--- config.mk ---
export PLATFORM = ihp-sg13g2
export DESIGN_NAME = derr_row_sched
export DESIGN_NICKNAME = d
export VERILOG_FILES = /design/src/rtl/derr_row_sched_pkg.sv /design/src/rtl/derr_row_sched_split.sv /design/src/rtl/derr_row_sched.sv
export SDC_FILE = /design/constraint.sdc
export NUM_CORES = 1
export LEC_CHECK = 0
export BUFFER_PORTS_ARGS = -buffer_cell sg13g2_buf_2
export CAP_MARGIN = 10
export CORE_MARGIN = 20
export CORE_UTILIZATION = 35
export CTS_CLUSTER_DIAMETER = 120
export CTS_CLUSTER_SIZE = 4
export DETAILED_ROUTE_END_ITERATION = 10
export GPL_TIMING_DRIVEN = 0
export PLACE_DENSITY = 0.64
export SLEW_MARGIN = 5
export SYNTH_ARGS = -nofsm -noshare
export SYNTH_HDL_FRONTEND = slang
export SYNTH_SLANG_ARGS = --single-unit
--- constraint.sdc ---
create_clock -name clk_i -period 3.03 [get_ports clk_i]
set_input_delay 0.606 -clock clk_i [delete_from_list [all_inputs] [get_ports clk_i]]
set_output_delay 0.606 -clock clk_i [all_outputs]
set_load 0.02 [all_outputs]
--- src/rtl/derr_row_sched_pkg.sv ---
// Shared definitions for the diffusion-error row scheduler and the error split.
package derr_row_sched_pkg;

    localparam int DERR_W = 48;   // 6 signed bytes from the quantiser
    localparam int ERR_W  = 32;   // 4 signed bytes presented / stored
    localparam int CH_W   = 24;   // bits per chroma channel in derr
    localparam int OUT_CH = 16;   // bits per chroma channel in left/top
    localparam int B_A    = 0;    // byte lane of a (kept as l0)
    localparam int B_B    = 1;    // byte lane of b (kept as t0)
    localparam int B_E    = 2;    // byte lane of e (split into l1/t1)

    typedef enum logic [2:0] {
        S_IDLE  = 3'd0,
        S_RD    = 3'd1,
        S_RWAIT = 3'd2,
        S_PRES  = 3'd3,
        S_WDERR = 3'd4,
        S_WR    = 3'd5
    } state_e;

endpackage

--- src/rtl/derr_row_sched_split.sv ---
// Combinational split of a 48-bit error vector into left and top halves.
// Per channel: l0=a, l1=(3*e)>>>2, t0=b, t1=e-l1 (all signed bytes).
module derr_split
    import derr_row_sched_pkg::*;
(
    input  logic [DERR_W-1:0] derr_i,
    output logic [ERR_W-1:0]  left_o,
    output logic [ERR_W-1:0]  top_o
);

    for (genvar c = 0; c < 2; c++) begin : gen_ch
        logic [7:0] a, b, e, l1;
        logic [9:0] e10, p;

        assign a   = derr_i[c*CH_W + B_A*8 +: 8];
        assign b   = derr_i[c*CH_W + B_B*8 +: 8];
        assign e   = derr_i[c*CH_W + B_E*8 +: 8];
        // 3*e fits in 10 signed bits; >>>2 then truncate to 8 is bits [9:2]
        assign e10 = {{2{e[7]}}, e};
        assign p   = e10 + {e10[8:0], 1'b0};
        assign l1  = p[9:2];

        assign left_o[c*OUT_CH +: 8]     = a;
        assign left_o[c*OUT_CH + 8 +: 8] = l1;
        assign top_o[c*OUT_CH +: 8]      = b;
        assign top_o[c*OUT_CH + 8 +: 8]  = e - l1;
    end

endmodule

--- src/rtl/derr_row_sched.sv ---
// Per-MB chroma diffusion-error scheduler: reads top errors for column x,
// presents left/top to the quantiser, then writes the new top half back.
module derr_row_sched
    import derr_row_sched_pkg::*;
#(
    parameter int AW      = 10,
    parameter int RAM_LAT = 1
) (
    input  logic              clk_i,
    input  logic              rst_n_i,
    input  logic              mb_start_i,
    input  logic [AW-1:0]     mb_x_i,
    input  logic [9:0]        mb_y_i,
    input  logic              derr_valid_i,
    input  logic [DERR_W-1:0] derr_i,
    output logic              err_vld_o,
    output logic [ERR_W-1:0]  left_err_o,
    output logic [ERR_W-1:0]  top_err_o,
    output logic              busy_o,
    output logic              mb_done_o,
    output logic              ram_en_o,
    output logic              ram_wea_o,
    output logic [AW-1:0]     ram_addr_o,
    output logic [ERR_W-1:0]  ram_wdata_o,
    input  logic [ERR_W-1:0]  ram_rdata_i
);

    localparam logic [1:0] LAT_LAST = 2'(RAM_LAT - 1);

    state_e             state_q, state_d;
    logic [1:0]         cnt_q;
    logic [AW-1:0]      x_q;
    logic [9:0]         y_q;
    logic [ERR_W-1:0]   left_q, lh_q, th_q;
    logic [ERR_W-1:0]   left_err_q, top_err_q;
    logic               err_vld_q, mb_done_q;
    logic [ERR_W-1:0]   split_l, split_t;

    derr_split u_split (
        .derr_i (derr_i),
        .left_o (split_l),
        .top_o  (split_t)
    );

    // State register
    always_ff @(posedge clk_i or negedge rst_n_i) begin
        if (!rst_n_i) state_q <= S_IDLE;
        else          state_q <= state_d;
    end

    // Next-state: fixed read latency, then wait for the quantiser's error vector
    always_comb begin
        state_d = state_q;
        case (state_q)
            S_IDLE:  if (mb_start_i)       state_d = S_RD;
            S_RD:                          state_d = S_RWAIT;
            S_RWAIT: if (cnt_q == LAT_LAST) state_d = S_PRES;
            S_PRES:                        state_d = S_WDERR;
            S_WDERR: if (derr_valid_i)     state_d = S_WR;
            S_WR:                          state_d = S_IDLE;
            default:                       state_d = S_IDLE;
        endcase
    end

    // Line-buffer port and busy decode; the port is only driven in RD and WR
    always_comb begin
        busy_o      = (state_q != S_IDLE);
        ram_en_o    = (state_q == S_RD) || (state_q == S_WR);
        ram_wea_o   = (state_q == S_WR);
        ram_addr_o  = ram_en_o ? x_q : '0;
        ram_wdata_o = (state_q == S_WR) ? th_q : '0;
    end

    // Datapath: MB coordinates, latency counter, presented errors, split results
    always_ff @(posedge clk_i or negedge rst_n_i) begin
        if (!rst_n_i) begin
            cnt_q      <= '0;
            x_q        <= '0;
            y_q        <= '0;
            left_q     <= '0;
            lh_q       <= '0;
            th_q       <= '0;
            left_err_q <= '0;
            top_err_q  <= '0;
            err_vld_q  <= 1'b0;
            mb_done_q  <= 1'b0;
        end else begin
            cnt_q     <= (state_q == S_RWAIT) ? cnt_q + 2'd1 : 2'd0;
            err_vld_q <= (state_q == S_RWAIT) && (state_d == S_PRES);
            mb_done_q <= (state_q == S_WR);
            if (state_q == S_IDLE && mb_start_i) begin
                x_q <= mb_x_i;
                y_q <= mb_y_i;
            end
            // Read data is valid in the last RWAIT cycle; capture it for PRES
            if (state_q == S_RWAIT && state_d == S_PRES) begin
                left_err_q <= (x_q == '0) ? '0 : left_q;
                top_err_q  <= (y_q == '0) ? '0 : ram_rdata_i;
            end
            if (state_q == S_WDERR && derr_valid_i) begin
                lh_q <= split_l;
                th_q <= split_t;
            end
            if (state_q == S_WR) left_q <= lh_q;
        end
    end

    assign err_vld_o  = err_vld_q;
    assign left_err_o = left_err_q;
    assign top_err_o  = top_err_q;
    assign mb_done_o  = mb_done_q;

endmodule
# After elaboration in Yosys (flattened, before gate mapping)
# Cells that the tools add are included.
# totals
input_bits,104
out_inout_bits,111
reg_bits,187
# op_classes
n_reduce_logical,9
n_addsub,5
n_mux,9
eq_ne,6
# op_table
cell,count
2-to-1 mux 32 bit,3
adder 8 x 9 -> 10 bit,2
zero test 10 bit,2
subtractor 8 bit,2
one-hot mux 3 bit (5 select lines),1
2-to-1 mux 10 bit,1
"equality test 3 x 2 -> 1 bit, second input constant",3
2-to-1 mux 3 bit,3
"equality test 3 bit, second input constant",2
"equality test 3 x 1 -> 1 bit, second input constant",1
logical AND 1 bit,3
zero test 3 bit,1
nonzero test 3 bit,1
"adder 2 x 1 -> 2 bit, second input constant",1
zero test 2 bit,1
2-to-1 mux 2 bit,1
logical OR 1 bit,1

# Logic depth before layout (Yosys ltp)
# Gate-level depths: netlist (run 1).
# depth
depth_word,5
mapped_depth,10
mapped_depth_nobuf,7

# By module
# Synthesis (run 1) repeated with hierarchy kept, for this count alone.
# unflattened
cells_unflattened,777
hier_area_um2,16151.5
# modules_own_cells
mod,instances,cells_each,area_per_inst_um2
derr_row_sched,1,608,14464.4
derr_split,1,169,1687.1

# Worst setup path before layout (run 1)
# OpenSTA, ideal clock, no wires.
# synth_timing
path_kind,reg2out
from,reg state_q[0]
to,out ram_wdata_o[15]
path_slack_ps,1365
t_arrival_ps,1059
stages_incl_launch_ff,8
cell_sequence,dfrbpq_1 nor2b_1 and2_1 buf_1 buf_2 buf_2 and2_1 buf_1
# synth_via
elab_chain_len,2
# synth_rtl
item,line_no,text
"start, declared",derr_row_sched.sv:30,"state_e state_q, state_d;"
"start signal, assigned",derr_row_sched.sv:48,else state_q <= state_d;
equality test 3 bit,derr_row_sched.sv:71,ram_wdata_o = (state_q == S_WR) ? th_q : '0;
2-to-1 mux 32 bit,derr_row_sched.sv:71,
"end, declared",derr_row_sched.sv:24,"output logic [ERR_W-1:0] ram_wdata_o,"
# Every way passes these cells.

# Final worst setup path (run 1)
# Same ends and word-level chain as after synthesis.

==> run_results.csv, run 1 <==
group,metric,value,unit
floorplanning,die_h,247,um
floorplanning,initial_utilization,36.2,%
placed_design,hpwl,26.6,mm
worst_setup_path,worstSetupPathType,"reg -> out",
global_route,grt_overflow,0,
logic_synthesis,ys.flop_type,"dfrbpq_1",
timing,rsz0062_at_grt,"no",
global_route,grt_pass1_vias,6941,
logic_synthesis,synthTopCellsByArea,"dfrbpq_1, o21ai_1, mux2_1",
detailed_routing,ant_nets,0,
power,pwr-share-comb,21.2,%
power,p_int,7.28,mW
floorplanning,io-pin-count,215,
power,power_leakage,1530,nW
timing,timing.slew.headroom,88.4,%
finish,diodes,0,
finish,nNetsFinal,1234,
logic_synthesis,yosysUniqueCellTypes,32,
power,switching_share,23.2,%
cts,cts_tree,"built",
timing,fin_worst_skew,0.00889,ns
cts,root_buffer,"buf_8",
detailed_routing,via_per_inst,5.57,
worst_setup_path,r2r_setup_slack,1.45,ns
placed_design,place.gp.congestion,0.550,
power,p_seq_share,54.0,%
finish,area_delta_synth_final,26.3,%
worst_setup_path,startpoint_type,"flip-flop",
worst_setup_path,worst_ep_required_time,2.42,ns
status,status,"finished with violations",
detailed_routing,drc,0,
global_route,antenna_found_initial,0,
cts,clk_path_buf_depth,3,
logic_synthesis,synth_common_cells,"dfrbpq_1, nand2_1, o21ai_1",
worst_setup_path,crit_chain,"nor2b_1, and2_1, buf_1, buf_2, buf_1, buf_2, buf_1, and2_1, buf_1, buf_2",
timing,tightest_slew,0.290,ns
timing,setup_viol,0,
logic_synthesis,synthCells,801,
logic_synthesis,ys_ff_latch,185,
status,violations,"fanout limit",
logic_synthesis,yosysWarnings,1,
logic_synthesis,yosysSeqAreaShare,60.6,%
detailed_routing,dr_wl_metal4,528,um
cts,clkLatencyLatePin,0.37,ns
detailed_routing,wl,33.6,mm
timing,hold_viol,0,
worst_setup_path,slowest_delay,0.23,ns
timing,setup_tns,0,ns
timing,fin_crit_sh,87.0,%
logic_synthesis,synth_area_per_cell,18.7,sq um
flow_run,cap_violations,0,
detailed_routing,drtIter0Drc,178,
power,worst_ir_drop_vdd,0.00805,V
cts,cts_inserted_buffers,49,
logic_synthesis,netlist_area,0.0150,sq mm
logic_synthesis,yosys.area.top_type,"dfrbpq_1",
cts,cts-resized-gates,0,
timing,drv_slew,0,
finish,fillCellCount,2436,
power,power.net_switching,2.20,mW
power,clockPowerShare,24.8,%
detailed_routing,vias,6325,
worst_setup_path,critPathCaptureType,"output port",
floorplanning,fp.dieW,247,um
placed_design,dpl_cell_area,0.0173,sq mm
worst_setup_path,crit_fanout,8,
finish,drive_gt1_share,25.9,%
detailed_routing,wl_metal3,16.6,mm
detailed_routing,wl_metal2,16.5,mm
floorplanning,die_area,0.0609,sq mm
global_route,grt_max_degree,17,
timing,drv_fanout,1,
min_path,min_path_type,"reg -> reg",
worst_setup_path,worstPathArrival,2.03,ns
logic_synthesis,synth.most_common_cell,"dfrbpq_1",
global_route,grt_use_total,7.22,%
cts,cts.sinks,185,
floorplanning,rows,53,
cts,postCtsHoldBufs,0,
timing,fmax,379,MHz
worst_setup_path,crit_top_cell,"buf_1",
global_route,grt_pass1_wl,49.5,mm
placed_design,port_buffers,204,
detailed_routing,first_pass_iters,4,
cts,post-cts-setup-buffers,0,
logic_synthesis,synth_top_area_share,60.6,%
detailed_routing,drt-wirelength-per-cell,29.6,um
logic_synthesis,syn-num-nets,905,
floorplanning,nWellTaps,0,
power,power_density,502,mW/mm^2
timing,period_needed,2.64,ns
worst_setup_path,slowest_stage,"dfrbpq_1",
finish,post-route-cell-area,0.0189,sq mm
cts,cts_max_level,5,
floorplanning,core,0.0414,sq mm
cts,clkTransAtPathRegs,0.03,ns
==> final cells by class <==
cell class / count / area [sq um] / area share (%)
plain buffers: 59 / 559 / 2.96
clock buffers: 49 / 1500 / 7.97
clock inverters: 7 / 38.1 / 0.202
inverters: 74 / 405 / 2.14
multi-input cells: 483 / 4920 / 26.1
flip-flops and latches: 185 / 9060 / 48.0
repair buffers: 278 / 2390 / 12.6
==> final timing paths <==
path	from	to	cells after the start
max in group asynchronous	rst_n_i	left_q[7]$_DFFE_PN0P_	5
worst max-delay path	state_q[0]$_DFF_PN0_	ram_wdata_o[15]	10
worst min register to register	lh_q[4]$_DFFE_PN0P_	left_q[4]$_DFFE_PN0P_	2
worst max register to register	state_q[0]$_DFF_PN0_	left_q[20]$_DFFE_PN0P_	8
min in group asynchronous	rst_n_i	lh_q[20]$_DFFE_PN0P_	3
worst min-delay path	lh_q[4]$_DFFE_PN0P_	left_q[4]$_DFFE_PN0P_	2
==> worst max-delay path: cells and delay by family, from the launching register on <==
kind                   cells  cell delay, ns
DFF                        1            0.23
and+or+nand+nor            3            0.45
buffers and inverters      7            0.97
==> flip-flops by register name (all words and copies together) (netlist names) <==
| name | count |
|---|---|
| left_err_o | 32 |
| left_q | 32 |
| lh_q | 32 |
| top_err_o | 32 |
| th_q | 30 |
| x_q | 10 |
| y_q | 10 |
| state_q | 3 |
| cnt_q | 2 |
| err_vld_o | 1 |
| mb_done_o | 1 |
==> cells by family after synthesis <==
kind of cell,after synthesis,synth area share [%]
compound gates,149,9.28
xor+xnor,24,2.33
buf+inv,133,6.44
flops,185,60.6
mux,63,7.65
simple gates,247,13.7
==> power groups by stage <==
stage	sequential [mW]	clock, mW	combinational [mW]
floorplan	5.27	0	1.08
global placement	5.16	0	1.94
detailed placement	5.15	0	2.04
CTS	5.13	2.38	2.05
global route	5.20	2.49	2.24
finish	5.12	2.35	2.01
==> metrics by stage <==
step	power [mW]	setup slack, ns	util (%)	instances	hold WS, ns
after global routing	9.94	0.189	45.7	1135	0.284
after detailed placement	7.20	0.723	41.9	1079	0.272
after CTS	9.57	0.321	45.7	1135	0.265
after global placement	7.09	-0.164	40.6	1005	0.265
final	9.48	0.393	45.7	1135	0.273
after floorplan	6.35	1.36	-	801	0.258
==> metal layers <==
metal	share of wire (%)	GRT usage, %
Metal5	0	0
Metal4	1.6	0.164
Metal3	49	12.8
Metal2	49	16.3
==> layout by cell type, fill, tap and decap left out, drive strengths merged <==
master and n:
nand3 10, or3 3, and2 43, nand3b 4, or4 1, nor3 6, a21oi 6, buf 386
nor2 14, nand2 135, nor2b 9, nand4 6, nor4 4, and3 2, a221oi 1, or2 4
a21o 4, mux2 63, nand2b 6, xnor2 23, xor2 1, dfrbpq 185, o21ai 132, a22oi 6
inv 81
Note: power is estimated with default switching activity, not from simulation.
==> run 2, diff against run 1 <==
- CORE_MARGIN: 20 -> 22
==> run_results.csv, run 2 (synthesized netlist as in run 1, its figures left out) <==
group,metric,value,unit
detailed_routing,first_pass_iters,4,
flow_run,cap_violations,0,
cts,cts_max_level,5,
finish,fillCellCount,2550,
status,status,"finished with violations",
finish,multi_input_area,0.00492,sq mm
timing,setup_tns,0,ns
floorplanning,fp.dieW,251,um
worst_setup_path,crit_fanout,8,
finish,diodes,0,
min_path,min_to,"left_q[2]$_DFFE_PN0P_",
worst_setup_path,r2r_setup_slack,1.43,ns
finish,regArea,0.00906,sq mm
worst_setup_path,critical_path_buf_inv_count,8,
cts,cts_inserted_buffers,49,
global_route,antenna_found_initial,0,
power,power,9.49,mW
placed_design,dp_cells,1079,
timing,setup_viol,0,
worst_setup_path,startpoint_type,"flip-flop",
floorplanning,nWellTaps,0,
cts,postCtsHoldBufs,0,
global_route,grt_pass1_wl,50.3,mm
worst_setup_path,setup.worst_path.start,"state_q[1]$_DFF_PN0_",
detailed_routing,via_per_inst,5.63,
global_route,grt_overflow,0,
finish,post-route-cell-area,0.0189,sq mm
cts,cts-resized-gates,0,
floorplanning,io-pin-count,215,
power,power_density,503,mW/mm^2
worst_setup_path,timing.rr.start,"state_q[1]$_DFF_PN0_",
worst_setup_path,reg2reg_depth,9,
power,worst_ir_drop_vdd,0.00676,V
cts,clkTransAtPathRegs,0.03,ns
timing,fin_crit_sh,88.8,%
cts,root_buffer,"buf_8",
min_path,hold_start,"lh_q[2]$_DFFE_PN0P_",
worst_setup_path,worst_ep_required_time,2.42,ns
timing,hold_viol,0,
finish,stdcell_count,1135,
global_route,grt_pass1_vias,6887,
detailed_routing,drc,0,
placed_design,port_buffers,204,
cts,clk_path_buf_depth,3,
cts,cts.sinks,185,
finish,area_delta_synth_final,26.3,%
finish,final_cell_mix,"buf_2, dfrbpq_1, nand2_1, o21ai_1, buf_1",
worst_setup_path,slowest_stage,"buf_1",
timing,fin_worst_skew,0.0227,ns
floorplanning,initial_utilization,35.5,%
timing,timing.slew.headroom,86.9,%
detailed_routing,ant_nets,0,
worst_setup_path,worstSetupPathType,"reg -> out",
cts,post-cts-setup-buffers,0,
floorplanning,rows,54,
worst_setup_path,worstPathArrival,2.08,ns
timing,drv_slew,0,
placed_design,hpwl,27.4,mm
timing,rsz0062_at_grt,"no",
detailed_routing,vias,6388,
detailed_routing,wl,34.3,mm
timing,fmax,372,MHz
worst_setup_path,cpLargestDelayFamily,"buffers and inverters",
worst_setup_path,r2r_end,"left_q[14]$_DFFE_PN0P_",
timing,period_needed,2.69,ns
timing,tightest_slew,0.328,ns
min_path,min_path_type,"reg -> reg",
worst_setup_path,slowest_delay,0.22,ns
floorplanning,die_area,0.0628,sq mm
status,violations,"fanout limit",
cts,cts_tree,"built",
detailed_routing,drtIter0Drc,207,
finish,drive_gt1_share,25.9,%
placed_design,place.gp.congestion,0.557,
power,power_leakage,1570,nW
worst_setup_path,critPathCaptureType,"output port",
timing,drv_fanout,1,
cts,clkLatencyLatePin,0.38,ns
global_route,grt_use_total,7.21,%
floorplanning,die_h,251,um
placed_design,dpl_cell_area,0.0173,sq mm
finish,nNetsFinal,1234,
finish,mostFrequentLayoutCell,"buf_2",
min_path,min_path_cells,2,
global_route,grt_max_degree,17,
worst_setup_path,crit_chain,"buf_2, nor2b_1, and2_1, buf_1, buf_2, buf_1, buf_2, buf_1, and2_1, buf_1, buf_2",
floorplanning,core,0.0421,sq mm
detailed_routing,drt-wirelength-per-cell,30.2,um
## run 2: cell counts in the layout (fill, tap and decap cells not counted)
No cell type changed its count.
## run 2: how the worst max path moves through the flow
stage | to | slack [ns] | cells after the start
2_1_floorplan | ram_wdata_o[15] | 1.36 | 7
3_3_place_gp | th_q[21]$_DFFE_PN0P_ | -0.16 | 1
3_5_place_dp | ram_wdata_o[15] | 0.61 | 10
4_1_cts | ram_wdata_o[15] | 0.20 | 10
5_1_grt | ram_wdata_o[15] | 0.005 | 11
6_report | ram_wdata_o[15] | 0.34 | 11
## run 2: where the power goes
part / total (mW) / internal, mW / switching [mW]
Sequential: 5.12 / 4.82 / 0.304
Clock: 2.34 / 1.57 / 0.766
Combinational: 2.03 / 0.886 / 1.14
Total: 9.49 / 7.28 / 2.21
## run 2: layout make-up
cell class              instances  share of cell area [%]
repair buffers                278                    12.6
clock inverters                 7                   0.202
clock buffers                  49                    7.97
multi-input cells             483                    26.1
inverters                      74                    2.14
flip-flops and latches        185                    48.0
plain buffers                  59                    2.96
## run 2: metrics by stage
stage / setup WS [ns] / utilization [%] / hold WS, ns
finish: 0.340 / 44.8 / 0.277
global route: 0.00464 / 44.8 / 0.236
CTS: 0.199 / 44.8 / 0.275
detailed placement: 0.610 / 41.2 / 0.270
global placement: -0.162 / 39.9 / 0.266
floorplan: 1.36 / - / 0.258
## run 2: routing by layer
metal | GRT usage [%] | up-vias | routed length [um]
Metal1 | - | 3430 | -
Metal2 | 17.1 | 2918 | 17600
Metal3 | 12.2 | 40 | 16600
Metal4 | 0 | 0 | 122
Metal5 | 0 | - | 0
## run 2: tightest hold or removal path: cells and delay by family (launching register included)
| family | cells | cell delay [ns] |
|---|---|---|
| compound gates | 1 | 0.04 |
| flops | 1 | 0.17 |
| simple gates | 1 | 0.04 |
==> run 3, diff against run 2 <==
- BUFFER_PORTS_ARGS: -buffer_cell sg13g2_buf_2 -> -buffer_cell sg13g2_buf_4
- GPL_TIMING_DRIVEN: 0 -> unset
==> run_results.csv, run 3 (synthesized netlist as in run 1, its figures left out) <==
group,metric,value,unit
global_route,grt_pass1_wl,47.1,mm
floorplanning,die_h,251,um
cts,cts.sinks,185,
worst_setup_path,reg2reg_depth,10,
status,violations,"fanout limit",
detailed_routing,via_per_inst,5.57,
finish,diodes,0,
finish,mostFrequentLayoutCell,"buf_4",
global_route,grt_overflow,0,
timing,period_needed,2.32,ns
worst_setup_path,r2r_end,"left_q[2]$_DFFE_PN0P_",
finish,final_cell_mix,"buf_4, dfrbpq_1, nand2_1, o21ai_1, buf_1",
floorplanning,rows,54,
detailed_routing,first_pass_iters,4,
power,p_seq_share,53.8,%
finish,stdcell_count,1104,
min_path,hold_start,"lh_q[7]$_DFFE_PN0P_",
cts,cts_inserted_buffers,49,
timing,fmax,431,MHz
power,p_int,7.41,mW
timing,setup_viol,0,
cts,cts_tree,"built",
cts,post-cts-setup-buffers,0,
timing,drv_fanout,1,
global_route,antenna_found_initial,0,
finish,area_delta_synth_final,31.9,%
power,power.net_switching,2.17,mW
timing,hold_viol,0,
power,power_leakage,1550,nW
timing,fin_worst_skew,0.00523,ns
cts,root_buffer,"buf_8",
power,power_density,486,mW/mm^2
cts,clk_path_buf_depth,3,
finish,drive_gt1_share,24.5,%
global_route,grt_pass1_vias,6736,
floorplanning,fp.dieW,251,um
min_path,min_path_cells,2,
power,clockPowerShare,24.3,%
detailed_routing,wl,31.0,mm
detailed_routing,drt-wirelength-per-cell,28.1,um
detailed_routing,drc,0,
cts,cts_max_level,5,
placed_design,dpl_cell_area,0.0182,sq mm
power,pwr-share-comb,22.0,%
floorplanning,core,0.0421,sq mm
status,status,"finished with violations",
placed_design,port_buffers,214,
min_path,min_to,"left_q[7]$_DFFE_PN0P_",
detailed_routing,drtIter0Drc,184,
timing,setup_tns,0,ns
cts,clkTransAtPathRegs,0.03,ns
floorplanning,initial_utilization,35.5,%
worst_setup_path,r2r_setup_slack,1.15,ns
worst_setup_path,worstPathArrival,1.72,ns
finish,post-route-cell-area,0.0197,sq mm
cts,postCtsHoldBufs,0,
flow_run,cap_violations,0,
floorplanning,die_area,0.0628,sq mm
placed_design,dp_cells,1048,
floorplanning,io-pin-count,215,
timing,timing.slew.headroom,85.5,%
timing,fin_crit_sh,76.6,%
placed_design,place.gp.congestion,0.559,
floorplanning,nWellTaps,0,
worst_setup_path,crit_fanout,8,
worst_setup_path,timing.rr.start,"state_q[0]$_DFF_PN0_",
detailed_routing,vias,6144,
min_path,min_path_type,"reg -> reg",
timing,tightest_slew,0.364,ns
finish,nNetsFinal,1203,
timing,rsz0062_at_grt,"no",
cts,clkLatencyLatePin,0.37,ns
power,worst_ir_drop_vdd,0.00605,V
worst_setup_path,critPathCaptureType,"output port",
placed_design,hpwl,25.0,mm
cts,cts-resized-gates,0,
worst_setup_path,startpoint_type,"flip-flop",
global_route,grt_max_degree,17,
worst_setup_path,worst_ep_required_time,2.42,ns
global_route,grt_use_total,6.60,%
timing,drv_slew,0,
detailed_routing,ant_nets,0,
power,switching_share,22.7,%
worst_setup_path,worstSetupPathType,"reg -> out",
-- run 3: cell types whose count changed in the layout (fill, tap and decap cells not counted), sizes merged --
cell,previous run,this run
buf,386,355
-- run 3: worst max path at each step --
stage	startpoint	end	slack [ns]	cells after the start
after floorplan	state_q[0]$_DFF_PN0_	ram_wdata_o[15]	1.36	7
after CTS	state_q[0]$_DFF_PN0_	ram_wdata_o[20]	0.67	7
after global routing	state_q[0]$_DFF_PN0_	ram_wdata_o[20]	0.52	7
final	state_q[0]$_DFF_PN0_	ram_wdata_o[20]	0.71	7
after global placement	state_q[0]$_DFF_PN0_	ram_wdata_o[30]	1.11	6
after detailed placement	state_q[0]$_DFF_PN0_	ram_wdata_o[20]	1.08	7
-- run 3: layer usage --
| metal | routed length (um) | up-vias | global-route usage (%) |
|---|---|---|---|
| Metal3 | 15400 | 12 | 11.7 |
| Metal5 | 0 | - | 0 |
| Metal1 | - | 3358 | - |
| Metal2 | 15600 | 2774 | 15.0 |
| Metal4 | 42 | 0 | 0 |
-- run 3: power by group through the flow --
stage	clock network (mW)	registers (mW)	logic, mW
after CTS	2.36	5.17	2.15
after global placement	0	5.18	2.11
after global routing	2.47	5.24	2.34
after detailed placement	0	5.19	2.14
after floorplan	0	5.27	1.08
final	2.32	5.16	2.10
-- run 3: layout make-up --
cell class	instances	area, sq um
clock buffer	49	1500
sequential	185	9060
clock inverter	7	38.1
multi-input combinational	483	4920
fill	2481	22400
timing repair buffer	306	3780
inverter	74	405
-- run 3: stage by stage --
stage | util, % | hold WS [ns] | setup slack, ns | total power [mW]
global placement | 43.1 | 0.265 | 1.11 | 7.29
CTS | 46.8 | 0.281 | 0.666 | 9.67
global route | 46.8 | 0.290 | 0.515 | 10.0
finish | 46.8 | 0.281 | 0.709 | 9.58
detailed placement | 43.1 | 0.270 | 1.08 | 7.33
floorplan | - | 0.258 | 1.36 | 6.35
-- run 3: critical path, stage by stage, from the launching register on --
cell      delay, ns
dfrbpq_1       0.23
nor2b_1        0.20
and2_1         0.20
buf_1          0.15
buf_1          0.17
buf_1          0.16
and2_1         0.12
buf_4          0.10
